==> src/rtl/s3_pkg.sv <==
// S3 unpacker shared types and constants.
// Build option: S3_UNPACK_SIGNED_EN selects two's complement trits.
package s3_pkg;

  localparam int N      = 701;
  localparam int NBYTES = 140;
  localparam int IDXW   = 10;

  localparam logic [7:0] POW3 [0:4] =
    '{8'd1, 8'd3, 8'd9, 8'd27, 8'd81};

  localparam logic [7:0] NB_L = 8'(NBYTES);
  localparam logic [IDXW-1:0] LAST_IDX =
    IDXW'(N - 1);

  typedef logic [1:0] trit_t;

  typedef enum logic [1:0] {
    IDLE,
    DIV,
    EMIT,
    PAD
  } st_e;

  function automatic logic [7:0] pow3(
    input logic [2:0] k
  );
    logic [7:0] p;
    p = 8'd0;
    case (k)
      3'd0: p = POW3[0];
      3'd1: p = POW3[1];
      3'd2: p = POW3[2];
      3'd3: p = POW3[3];
      3'd4: p = POW3[4];
      default: p = 8'd0;
    endcase
    return p;
  endfunction

  // Digit 2 maps to -1 in the signed build.
  function automatic trit_t enc(
    input trit_t t
  );
`ifdef S3_UNPACK_SIGNED_EN
    return (t == 2'd2) ? 2'b11 : t;
`else
    return t;
`endif
  endfunction

endpackage

==> src/rtl/s3_trit_cmp.sv <==
// One base-3 digit step by restoring compare.
// Ports: r, w=3^k, w2=2*3^k in; d, r_next out.
module s3_trit_cmp (
  input  logic [7:0] r,
  input  logic [7:0] w,
  input  logic [7:0] w2,
  output logic [1:0] d,
  output logic [7:0] r_next
);

  logic [7:0] s2;
  logic [7:0] s1;
  logic       c2;
  logic       c1;

  sub_2i8_o8 u_s2 (
    .x     (r),
    .y     (w2),
    .diff  (s2),
    .carry (c2)
  );

  sub_2i8_o8 u_s1 (
    .x     (r),
    .y     (w),
    .diff  (s1),
    .carry (c1)
  );

  always_comb begin
    d      = 2'd0;
    r_next = r;
    unique case (1'b1)
      c2: begin
        d      = 2'd2;
        r_next = s2;
      end
      (c1 & ~c2): begin
        d      = 2'd1;
        r_next = s1;
      end
      default: ;
    endcase
  end

endmodule

==> src/rtl/sub_2i8_o8.sv <==
// 8-bit subtractor: diff = x - y, carry=1 when x >= y.
// Ports: x, y in; diff, carry out.
module sub_2i8_o8 (
  input  logic [7:0] x,
  input  logic [7:0] y,
  output logic [7:0] diff,
  output logic       carry
);

  assign {carry, diff} =
    {1'b0, x} + {1'b0, ~y} + 9'd1;

endmodule

==> src/rtl/s3_byte_unpacker.sv <==
// Packed S3 byte stream to coefficient stream unpacker.
// Build option: S3_UNPACK_SIGNED_EN (signed trit encoding).
// Ports: clk, rst (sync, high); in_valid/in_ready/in_byte;
//   out_valid/out_ready/out_trit/out_idx/out_last; err, done.
module s3_byte_unpacker
  import s3_pkg::*;
(
  input  logic            clk,
  input  logic            rst,
  input  logic            in_valid,
  output logic            in_ready,
  input  logic [7:0]      in_byte,
  output logic            out_valid,
  input  logic            out_ready,
  output logic [1:0]      out_trit,
  output logic [IDXW-1:0] out_idx,
  output logic            out_last,
  output logic            err,
  output logic            done
);

  st_e             st;
  st_e             st_n;
  logic [7:0]      r;
  logic [2:0]      k;
  logic [2:0]      tix;
  trit_t           dig [0:4];
  logic [7:0]      bcnt;
  logic [IDXW-1:0] cidx;
  logic [7:0]      w;
  logic [7:0]      w2;
  logic [7:0]      r_nx;
  trit_t           d;
  logic            acc;
  logic            ill;
  logic            ohs;

  assign w  = pow3(k);
  assign w2 = {w[6:0], 1'b0};

  s3_trit_cmp u_cmp (
    .r      (r),
    .w      (w),
    .w2     (w2),
    .d      (d),
    .r_next (r_nx)
  );

  assign in_ready = (st == IDLE) & ~rst;
  assign acc      = in_valid & in_ready;
  assign ill      = in_byte > 8'd242;
  assign ohs      = out_valid & out_ready;

  always_comb begin
    st_n = st;
    unique case (st)
      IDLE: if (acc) st_n = DIV;
      DIV:  if (k == 3'd1) st_n = EMIT;
      EMIT:
        if (ohs && tix == 3'd4)
          st_n = (bcnt < NB_L) ? IDLE : PAD;
      PAD:  if (ohs) st_n = IDLE;
      default: st_n = IDLE;
    endcase
  end

  always_comb begin
    out_valid = 1'b0;
    out_trit  = 2'd0;
    out_idx   = '0;
    out_last  = 1'b0;
    unique case (1'b1)
      (st == EMIT): begin
        out_valid = 1'b1;
        out_trit  = enc(dig[tix]);
        out_idx   = cidx;
      end
      (st == PAD): begin
        out_valid = 1'b1;
        out_idx   = LAST_IDX;
        out_last  = 1'b1;
      end
      default: ;
    endcase
  end

  always_ff @(posedge clk) begin
    if (rst) begin
      st   <= IDLE;
      r    <= 8'd0;
      k    <= 3'd0;
      tix  <= 3'd0;
      bcnt <= 8'd0;
      cidx <= '0;
      err  <= 1'b0;
      done <= 1'b0;
      dig  <= '{default: 2'd0};
    end else begin
      st   <= st_n;
      done <= 1'b0;
      // err lingers through the done cycle.
      if (done) err <= 1'b0;
      unique case (st)
        IDLE:
          if (acc) begin
            r    <= ill ? 8'd0 : in_byte;
            k    <= 3'd4;
            bcnt <= bcnt + 8'd1;
            if (ill) err <= 1'b1;
          end
        DIV: begin
          dig[k] <= d;
          r      <= r_nx;
          k      <= k - 3'd1;
          if (k == 3'd1) dig[0] <= r_nx[1:0];
        end
        EMIT:
          if (ohs) begin
            cidx <= cidx + 1'b1;
            tix  <= (tix == 3'd4) ? 3'd0
                                  : tix + 3'd1;
          end
        PAD:
          if (ohs) begin
            done <= 1'b1;
            bcnt <= 8'd0;
            cidx <= '0;
          end
        default: ;
      endcase
    end
  end

endmodule

==> config.mk <==
export PLATFORM = asap7
export DESIGN_NAME = s3_byte_unpacker
export DESIGN_NICKNAME = d
export VERILOG_FILES = /design/src/rtl/s3_pkg.sv /design/src/rtl/s3_trit_cmp.sv /design/src/rtl/sub_2i8_o8.sv /design/src/rtl/s3_byte_unpacker.sv
export SDC_FILE = /design/constraint.sdc
export NUM_CORES = 1
export LEC_CHECK = 0
export ABC_AREA = 1
export BUFFER_PORTS_ARGS = -buffer_cell BUFx4_ASAP7_75t_R
export CELL_PAD_IN_SITES_DETAIL_PLACEMENT = 1
export CELL_PAD_IN_SITES_GLOBAL_PLACEMENT = 2
export CORE_UTILIZATION = 39
export CORNER = WC
export DETAILED_ROUTE_END_ITERATION = 16
export GPL_ROUTABILITY_DRIVEN = 0
export GPL_TIMING_DRIVEN = 0
export PLACE_DENSITY_LB_ADDON = 0.1
export SYNTH_ARGS = -nofsm -noshare
export SYNTH_HDL_FRONTEND = slang
export SYNTH_SLANG_ARGS = --single-unit
==> constraint.sdc <==
# times in ps, capacitances in fF
create_clock -name clk -period 630 [get_ports clk]
set_input_delay 126 -clock clk [delete_from_list [all_inputs] [get_ports clk]]
set_output_delay 126 -clock clk [all_outputs]
set_load 2 [all_outputs]
==> asap7_excerpts/config.mk <==
# Some lines of asap7/config.mk
# The design's config.mk overrides what is set with ?=.
export DONT_USE_CELLS          = *x1p*_ASAP7* *xp*_ASAP7*
export DONT_USE_CELLS          += SDF* ICG*
export IO_PLACER_H             ?= M4
export IO_PLACER_V             ?= M5
export PLACE_DENSITY ?= 0.60
export MIN_ROUTING_LAYER       ?= M2
export MIN_CLK_ROUTING_LAYER   ?= M4
export MAX_ROUTING_LAYER       ?= M7
==> asap7_excerpts/tech.lef <==
# Some lines of asap7/lef/asap7_tech_1x_201209.lef
LAYER M2
  TYPE ROUTING ;
  DIRECTION HORIZONTAL ;
  WIDTH 0.018 ;
  PITCH 0.045 0.036 ;
END M2
LAYER M3
  TYPE ROUTING ;
  DIRECTION VERTICAL ;
  PITCH 0.036 ;
  WIDTH 0.018 ;
END M3
LAYER M4
  TYPE ROUTING ;
  DIRECTION HORIZONTAL ;
  PITCH 0.048 ;
  WIDTH 0.024 ;
END M4
LAYER M5
  TYPE ROUTING ;
  DIRECTION VERTICAL ;
  PITCH 0.048 ;
  WIDTH 0.024 ;
END M5
LAYER M6
  TYPE ROUTING ;
  DIRECTION HORIZONTAL ;
  PITCH 0.064 ;
  WIDTH 0.032 ;
END M6
LAYER M7
  TYPE ROUTING ;
  DIRECTION VERTICAL ;
  PITCH 0.064 ;
  WIDTH 0.032 ;
  TYPE ROUTING ;
  DIRECTION VERTICAL ;
END M7
# Some lines of asap7/lef/asap7sc7p5t_28_R_1x_220121a.lef
SITE asap7sc7p5t
  CLASS CORE ;
  SIZE 0.054 BY 0.270 ;
END asap7sc7p5t
==> asap7_excerpts/setRC.tcl <==
# Some lines of asap7/setRC.tcl
# Resistance in kohm and capacitance in fF, per um of wire. Final timing uses extracted values instead.
set_layer_rc -layer M2 -resistance 4.62311E-02 -capacitance 1.84542E-01
set_layer_rc -layer M3 -resistance 3.63251E-02 -capacitance 1.53955E-01
set_layer_rc -layer M4 -resistance 2.03083E-02 -capacitance 1.89434E-01
set_layer_rc -layer M5 -resistance 1.93005E-02 -capacitance 1.71593E-01
set_layer_rc -layer M6 -resistance 1.18619E-02 -capacitance 1.76146E-01
set_layer_rc -layer M7 -resistance 1.25311E-02 -capacitance 1.47030E-01
set_wire_rc -signal -resistance 3.23151E-02 -capacitance 1.73323E-01
set_wire_rc -clock -resistance 5.13971E-02 -capacitance 1.44549E-01
==> asap7_excerpts/cells.lib <==
/* An excerpt, not the whole library; the values are those that the flow read. Cells: for some kinds
   of gate, the type with the most instances after synthesis. It also covers part of the worst setup
   path after layout. Some of that path's arcs have their delay table, with only the index points
   near the path's slews and loads. Of an arc's conditions, only those that set its delay on the
   path are kept. The other tables are samples, cut to their first index points. All files have the
   units and conditions of the first. Everything else is left out. */
/* asap7/lib/NLDM/asap7sc7p5t_AO_RVT_SS_nldm_211120.lib.gz */
library (asap7sc7p5t_AO_RVT_SS_nldm_211120) {
  delay_model : table_lookup;
  capacitive_load_unit (1,ff);
  leakage_power_unit : "1pW";
  time_unit : "1ps";
  voltage_unit : "1V";
  nom_temperature : 100;
  nom_voltage : 0.63;
  operating_conditions (PVT_0P63V_100C) {
    process : 1;
    temperature : 100;
    voltage : 0.63;
  }
  lu_table_template (delay_template_7x7_x1) {
    variable_1 : input_net_transition;
    variable_2 : total_output_net_capacitance;
  }
  cell (AOI21x1_ASAP7_75t_R) {
    area : 0.11664;
    pin (Y) {
      direction : output;
      function : "(!A1 * !B) + (!A2 * !B)";
      timing () {
        related_pin : "B";
        timing_sense : negative_unate;
        timing_type : combinational;
        when : "(A1 * !A2)";
        cell_rise (delay_template_7x7_x1) {
          index_1 ("40, 80, 160");
          index_2 ("0.36, 0.72, 1.44, 2.88");
          values ( \
            "21.4104, 24.5949, 30.3571, 39.7861", \
            "26.7855, 31.1011, 38.696, 51.1951", \
            "33.5176, 39.1619, 48.9716, 65.8487" \
          );
        }
      }
    }
    pin (A1) {
      direction : input;
      capacitance : 1.02945;
    }
    pin (A2) {
      direction : input;
      capacitance : 0.885352;
    }
    pin (B) {
      direction : input;
      capacitance : 1.06635;
    }
  }
}
/* asap7/lib/NLDM/asap7sc7p5t_INVBUF_RVT_SS_nldm_220122.lib.gz */
library (asap7sc7p5t_INVBUF_RVT_SS_nldm_211120) {
  lu_table_template (delay_template_7x7_x1) {
    variable_1 : input_net_transition;
    variable_2 : total_output_net_capacitance;
  }
  cell (BUFx6f_ASAP7_75t_R) {
    area : 0.1458;
    pin (Y) {
      direction : output;
      function : "A";
      timing () {
        related_pin : "A";
        timing_sense : positive_unate;
        timing_type : combinational;
        cell_fall (delay_template_7x7_x1) {
          index_1 ("10, 20, 40");
          index_2 ("5.76, 11.52");
          values ( \
            "28.6431, 34.2268", \
            "32.1925, 37.8381", \
            "39.0962, 44.7122" \
          );
        }
      }
    }
    pin (A) {
      direction : input;
      capacitance : 1.11924;
    }
  }
  cell (INVx1_ASAP7_75t_R) {
    area : 0.04374;
    leakage_power () {
      value : 707.158;
    }
    pin (Y) {
      direction : output;
      function : "!A";
    }
    pin (A) {
      direction : input;
      capacitance : 0.578766;
    }
  }
}
/* asap7/lib/NLDM/asap7sc7p5t_OA_RVT_SS_nldm_211120.lib.gz */
library (asap7sc7p5t_OA_RVT_SS_nldm_211120) {
  lu_table_template (delay_template_7x7_x1) {
    variable_1 : input_net_transition;
    variable_2 : total_output_net_capacitance;
  }
  cell (OA21x2_ASAP7_75t_R) {
    area : 0.10206;
    pin (Y) {
      direction : output;
      function : "(A1 * B) + (A2 * B)";
      timing () {
        related_pin : "A1";
        timing_sense : positive_unate;
        timing_type : combinational;
        cell_fall (delay_template_7x7_x1) {
          index_1 ("10, 20, 40");
          index_2 ("1.44, 2.88");
          values ( \
            "37.5927, 42.8843", \
            "39.8877, 45.1951", \
            "44.634, 49.9064" \
          );
        }
      }
    }
    pin (A1) {
      direction : input;
      capacitance : 0.513005;
    }
    pin (A2) {
      direction : input;
      capacitance : 0.542924;
    }
    pin (B) {
      direction : input;
      capacitance : 0.531608;
    }
  }
}
/* asap7/lib/NLDM/asap7sc7p5t_SEQ_RVT_SS_nldm_220123.lib */
library (asap7sc7p5t_SEQ_RVT_SS_nldm_220123) {
  power_lut_template (passive_power_template_7x1) {
    variable_1 : input_transition_time;
  }
  cell (DFFHQNx1_ASAP7_75t_R) {
    area : 0.2916;
    leakage_power () {
      value : 3148.24;
    }
    pin (QN) {
      direction : output;
      function : "IQN";
    }
    pin (CLK) {
      direction : input;
      capacitance : 0.446638;
      internal_power () {
        when : "(!D * !QN)";
        fall_power (passive_power_template_7x1) {
          index_1 ("5, 10");
          values ( \
            "0.451302, 0.449199" \
          );
        }
      }
    }
    pin (D) {
      direction : input;
      capacitance : 0.524726;
    }
    ff (IQN,IQNN) {
      clocked_on : "CLK";
      next_state : "!D";
    }
  }
}
/* asap7/lib/NLDM/asap7sc7p5t_SIMPLE_RVT_SS_nldm_211120.lib.gz */
library (asap7sc7p5t_SIMPLE_RVT_SS_nldm_211120) {
  lu_table_template (delay_template_7x7_x1) {
    variable_1 : input_net_transition;
    variable_2 : total_output_net_capacitance;
  }
  power_lut_template (power_template_7x7_x1) {
    variable_1 : input_transition_time;
    variable_2 : total_output_net_capacitance;
  }
  cell (AND2x2_ASAP7_75t_R) {
    area : 0.08748;
    pin (Y) {
      direction : output;
      function : "(A * B)";
      timing () {
        related_pin : "B";
        timing_sense : positive_unate;
        timing_type : combinational;
        cell_fall (delay_template_7x7_x1) {
          index_1 ("5, 10, 20");
          index_2 ("1.44, 2.88");
          values ( \
            "28.4799, 33.1928", \
            "30.1334, 34.8366", \
            "33.7086, 38.4094" \
          );
        }
      }
    }
    pin (A) {
      direction : input;
      capacitance : 0.447496;
    }
    pin (B) {
      direction : input;
      capacitance : 0.490388;
    }
  }
  cell (FAx1_ASAP7_75t_R) {
    area : 0.20412;
    pin (CON) {
      direction : output;
      function : "(!A * !B) + (!A * !CI) + (!B * !CI)";
      timing () {
        related_pin : "A";
        timing_sense : negative_unate;
        timing_type : combinational;
        when : "(B * !CI)";
        cell_rise (delay_template_7x7_x1) {
          index_1 ("20, 40");
          index_2 ("1.44, 2.88, 5.76");
          values ( \
            "43.0608, 61.5018, 98.3087", \
            "48.4331, 66.912, 103.844" \
          );
        }
      }
    }
    pin (SN) {
      direction : output;
      function : "(A * B * !CI) + (A * !B * CI) + (!A * B * CI) + (!A * !B * !CI)";
    }
    pin (A) {
      direction : input;
      capacitance : 1.68142;
    }
    pin (B) {
      direction : input;
      capacitance : 1.83977;
    }
    pin (CI) {
      direction : input;
      capacitance : 1.3961;
    }
  }
  cell (NAND2x1_ASAP7_75t_R) {
    area : 0.08748;
    leakage_power () {
      value : 1019.9;
    }
    pin (Y) {
      direction : output;
      function : "(!A) + (!B)";
      internal_power () {
        related_pin : "B";
        rise_power (power_template_7x7_x1) {
          index_1 ("5, 10, 20");
          index_2 ("0.72, 1.44, 2.88");
          values ( \
            "0.154834, 0.159677, 0.1632", \
            "0.148475, 0.154539, 0.158739", \
            "0.143537, 0.146808, 0.152931" \
          );
        }
      }
    }
    pin (A) {
      direction : input;
      capacitance : 0.924899;
    }
    pin (B) {
      direction : input;
      capacitance : 0.924444;
    }
  }
  cell (NOR2x1_ASAP7_75t_R) {
    area : 0.08748;
    leakage_power () {
      value : 1352.53;
    }
    pin (Y) {
      direction : output;
      function : "(!A * !B)";
      timing () {
        related_pin : "B";
        timing_sense : negative_unate;
        timing_type : combinational;
        cell_rise (delay_template_7x7_x1) {
          index_1 ("10, 20, 40, 80");
          index_2 ("0.72, 1.44, 2.88");
          values ( \
            "13.4956, 18.2622, 27.5688", \
            "16.5138, 21.2471, 30.6211", \
            "20.4932, 26.8619, 36.9603", \
            "25.4163, 33.7926, 47.462" \
          );
        }
      }
    }
    pin (A) {
      direction : input;
      capacitance : 0.940205;
    }
    pin (B) {
      direction : input;
      capacitance : 0.955654;
    }
  }
}
# The excerpt's cells in the synthesized netlist
# synth_cells_by_type
cell	count	area_um2
INVx1	75	3.280
DFFHQNx1	46	13.414
NAND2x1	38	3.324
NOR2x1	33	2.887
AOI21x1	22	2.566
OA21x2	21	2.143
AND2x2	12	1.050
BUFx6f	4	0.583
FAx1	3	0.612
types not in the excerpt (26)	181	19.975
all cells	435	49.834

# Slew, load and delay along the final worst setup path
# Loads are pin plus wire capacitance. Wire resistance can move a delay away from a plain table lookup.
# layout_path_start
kind	register to register
launch_clock_arrival_ps	87.3
# layout_path_arcs
cell	arc	edges	wire_delay_in_ps	in_slew_ps	fanout	load_fF	cell_delay_ps	out_arrival_ps
DFFHQNx1	CLK -> QN	rise -> fall	0.0	44.3	1	2.30	98.4	185.7
BUFx12f	A -> Y	fall -> fall	0.2	49.9	9	10.10	40.5	226.4
AND2x2	B -> Y	fall -> fall	1.9	19.7	2	1.54	33.9	262.2
OA21x2	A1 -> Y	fall -> fall	0.1	15.9	1	2.11	41.3	303.6
FAx1	A -> CON	fall -> rise	0.2	21.5	2	2.40	55.7	359.5
NOR2x1	B -> Y	rise -> fall	0.3	102.7	3	3.04	52.4	412.2
AOI21x1	B -> Y	fall -> rise	0.3	55.1	1	0.96	29.2	441.7
OAI21x1	A2 -> Y	rise -> fall	0.1	34.7	1	1.66	22.5	464.3
NOR2x1	B -> Y	fall -> rise	0.3	38.1	2	2.41	33.0	497.6
NAND2x2	A -> Y	rise -> fall	0.2	45.7	1	1.85	20.0	517.8
NAND2x2	A -> Y	fall -> rise	0.1	18.2	4	4.25	28.7	546.6
NAND2x2	A -> Y	rise -> fall	0.2	41.1	2	3.89	24.9	571.7
BUFx6f	A -> Y	fall -> fall	0.1	37.8	5	6.38	38.6	610.4
OR3x1	A -> Y	fall -> fall	1.0	19.3	1	1.18	46.5	658.0
AOI21x1	A1 -> Y	fall -> rise	0.1	24.0	1	0.69	18.5	676.6
# layout_capture
arrival_time_ps	676.7
required_time_ps	696.5
slack_ps	19.8

==> flow_summary.ini <==
[min_path]
hold_depth = 2
min_path_type = input pin to register

[sta]
tightest_slew_ps = 122
finClkSkew_ps = 5.92
min_period_ps = 610
slew_violations = 0
slew_headroom_pct = 62.0
period_share_pct = 96.9
final_hold_viol_count = 0
setup_viol = 0
clock.fmax_ghz = 1.64
fin_hold_ws_ps = 79.2

[layout]
areaGrowthSynthToFinish_pct = 15.3
drive_above_1_share_pct = 32.9
antenna_cells = 0
fillerInstances = 876
seq_area_um2 = 13.4
multiInputGateArea_um2 = 30.0
final_util_pct = 46.2
layout.nets = 497

[logic_synthesis]
yosysMostFrequentCell = INVx1
yosysSeqAreaShare_pct = 26.9
netlist_instances = 435
syn_area_um2 = 49.8
synthTopCellsByCount = 75 x INVx1, 46 x DFFHQNx1, 38 x NAND2x1, 33 x NOR2x1, 30 x AO21x1
syn_avg_cell_area_um2 = 0.115
synthFlopType = DFFHQNx1
yosys-top-cells-area = DFFHQNx1 27%, NAND2x1 6.7%, INVx1 6.6%, NOR2x1 5.8%, AO21x1 5.3%
async_flop_share_pct = 0
netlist.top_cell.by_area = DFFHQNx1
syn_nets = 450
ys_types = 35
synth_seq_cells = 46
yosysTopAreaCellShare_pct = 26.9
yosysWarnings = 1

[setup_path]
reg2reg_depth = 14
worst-path-buf-inv = 2
critPathLaunchType = register
slowest_delay_ps = 98
worstSetupEndpointType = register
crit_cells = 14
cp_top_family = simple AND/OR/NAND/NOR gates
worst_path_most_repeated_cell = NAND2x2
crit_arrival_ps = 677
path_cells = BUFx12f -> AND2x2 -> OA21x2 -> FAx1 -> NOR2x1 -> AOI21x1 -> OAI21x1 -> NOR2x1 -> NAND2x2 -> NAND2x2 -> NAND2x2 -> BUFx6f -> OR3x1 -> AOI21x1
crit_type = register to register
path_max_fanout = 9
worstPathRequired_ps = 696
crit_slowest_cell = DFFHQNx1

[drt]
vias = 3605
top_layer = M5
dr_wl_m3_um = 496
routed_via_density = 6.38
wl_per_cell_um = 1.93
postRouteAntennaNets = 0
drtPass1Iterations = 4
routed_wl_um = 1090
drc = 0
wl_m2_um = 531
dr.first_iter.drc_count = 50
m4_length_um = 46

[power_and_ir_drop]
peakVddDrop_mv = 2.83
leakage_nw = 774
p_per_area_nw_per_um2 = 5790

[clocking]
clockBufferDepth = 2
root_buffer = BUFx4
cts_tree = built
clock-sinks = 46
worstSkewPairLatency_ps = 88
cts_inserted_buffers = 5
path_clk_slew_ps = 44
htree_levels = 2

[global_routing]
grt_pass1_vias = 3453
gr-total-overflow = 0
grt_pass1_wl_um = 1750
grt_max_degree = 16
grtUsageTotal_pct = 7.83

[floorplan]
die_area_um2 = 177
start_util_pct = 40.1
io-pin-count = 29
rows = 41
core-area_um2 = 124
die_y_um = 13.3
die_x_um = 13.3

[run_status]
status = finished, final reports clean

[placement]
hpwl_um = 862
io_buffers = 27

[flow_run]
maxCapViolCount = 0
timing repair:
action | in CTS | in global routing
setup endpoints to repair | 16 | 15
gates resized for setup | 0 | 5
hold buffers | 0 | 0
setup buffers | 4 | 9
pin swaps | 4 | 12
gates cloned | 0 | 0
layer usage:
layer / GRT usage (%) / vias up
M7: 0 / -
M6: 0 / 0
M5: 1.60 / 0
M4: 2.01 / 21
M3: 14.3 / 95
M2: 20.5 / 1999
M1: - / 1490
area by class of cell:
type                            instances  share of cell area, %
Buffer                                 31                   5.25
Sequential cell                        46                   23.3
Multi-Input combinational cell        280                   52.2
Tap cell                               82                   4.16
Inverter                               78                   6.19
Timing Repair Buffer                   40                   6.70
Clock inverter                          1                  0.178
Clock buffer                            7                   2.00
cells in the final DEF (no fill, tap or decap), types with 2 or more instances in the layout:
| cell type | netlist | final |
|---|---|---|
| INVx1 | 75 | 74 |
| DFFHQNx1 | 46 | 46 |
| NAND2x1 | 38 | 37 |
| NOR2x1 | 33 | 33 |
| BUFx2 | 21 | 32 |
| BUFx4 | 0 | 32 |
| AO21x1 | 30 | 30 |
| AND3x1 | 26 | 26 |
| AOI21x1 | 22 | 22 |
| OA21x2 | 21 | 21 |
| OAI21x1 | 19 | 19 |
| OA211x2 | 15 | 15 |
| AND2x2 | 12 | 11 |
| NAND2x2 | 8 | 9 |
| OR3x1 | 9 | 9 |
| NOR2x2 | 8 | 8 |
| XOR2x2 | 8 | 8 |
| BUFx6f | 4 | 6 |
| AO22x1 | 4 | 4 |
| NOR3x1 | 4 | 4 |
| AO32x1 | 4 | 4 |
| BUFx3 | 3 | 3 |
| AOI211x1 | 3 | 3 |
| OR4x1 | 3 | 3 |
| FAx1 | 3 | 3 |
| BUFx12f | 2 | 2 |
| AND2x4 | 1 | 2 |
| AND4x1 | 2 | 2 |
| NAND3x1 | 2 | 2 |
| INVx2 | 1 | 2 |
| XNOR2x2 | 2 | 2 |
| AOI221x1 | 2 | 2 |
logic make-up (layout without fill, tap and decap cells):
| family | count (synthesis) | in the layout | share of synthesized area [%] |
|---|---|---|---|
| buffers and inverters | 109 | 157 | 13.2 |
| and+or+nand+nor | 146 | 146 | 28.6 |
| AOI/OAI and AO/OA | 121 | 121 | 26.8 |
| xor gates and xnor gates | 10 | 10 | 3.22 |
| DFF | 46 | 46 | 26.9 |
| adders and majority gates | 3 | 3 | 1.23 |
state kept, by name, indices dropped and copies added, names as in the netlist:
signal  cells
done        1
r           8
k           3
cidx       10
dig        10
st          2
bcnt        8
err         1
tix         3
worst paths after layout:
| check | start | to | slack [ps] |
|---|---|---|---|
| setup / recovery | k[1]$_SDFFE_PP0P_ | r[3]$_SDFFE_PP0P_ | 20 |
| hold / removal | out_ready | done$_SDFF_PP0_ | 79 |
| setup reg to reg | k[1]$_SDFFE_PP0P_ | r[3]$_SDFFE_PP0P_ | 20 |
| hold reg to reg | cidx[8]$_SDFFE_PP0P_ | cidx[8]$_SDFFE_PP0P_ | 98 |
through the flow:
| step | instances | power [mW] | setup TNS [ps] | setup slack (ps) | area [um2] |
|---|---|---|---|---|---|
| after floorplan | 435 | 0.238 | 0 | 41.0 | 49.8 |
| after global placement | 544 | 0.261 | -193 | -36.9 | 55.0 |
| after detailed placement | 544 | 0.262 | -227 | -40.6 | 55.0 |
| after CTS | 556 | 0.323 | 0 | 2.58 | 56.6 |
| after global routing | 565 | 0.346 | -2.08 | -1.41 | 57.5 |
| final | 565 | 0.332 | 0 | 19.8 | 57.5 |
report_power, final:
group          switching, mW  total, mW  internal [mW]
sequential           0.00637     0.0851         0.0786
clock                 0.0254     0.0551         0.0298
combinational          0.111      0.192         0.0810
total                  0.142      0.332          0.189
(Power assumes the default switching activity.)
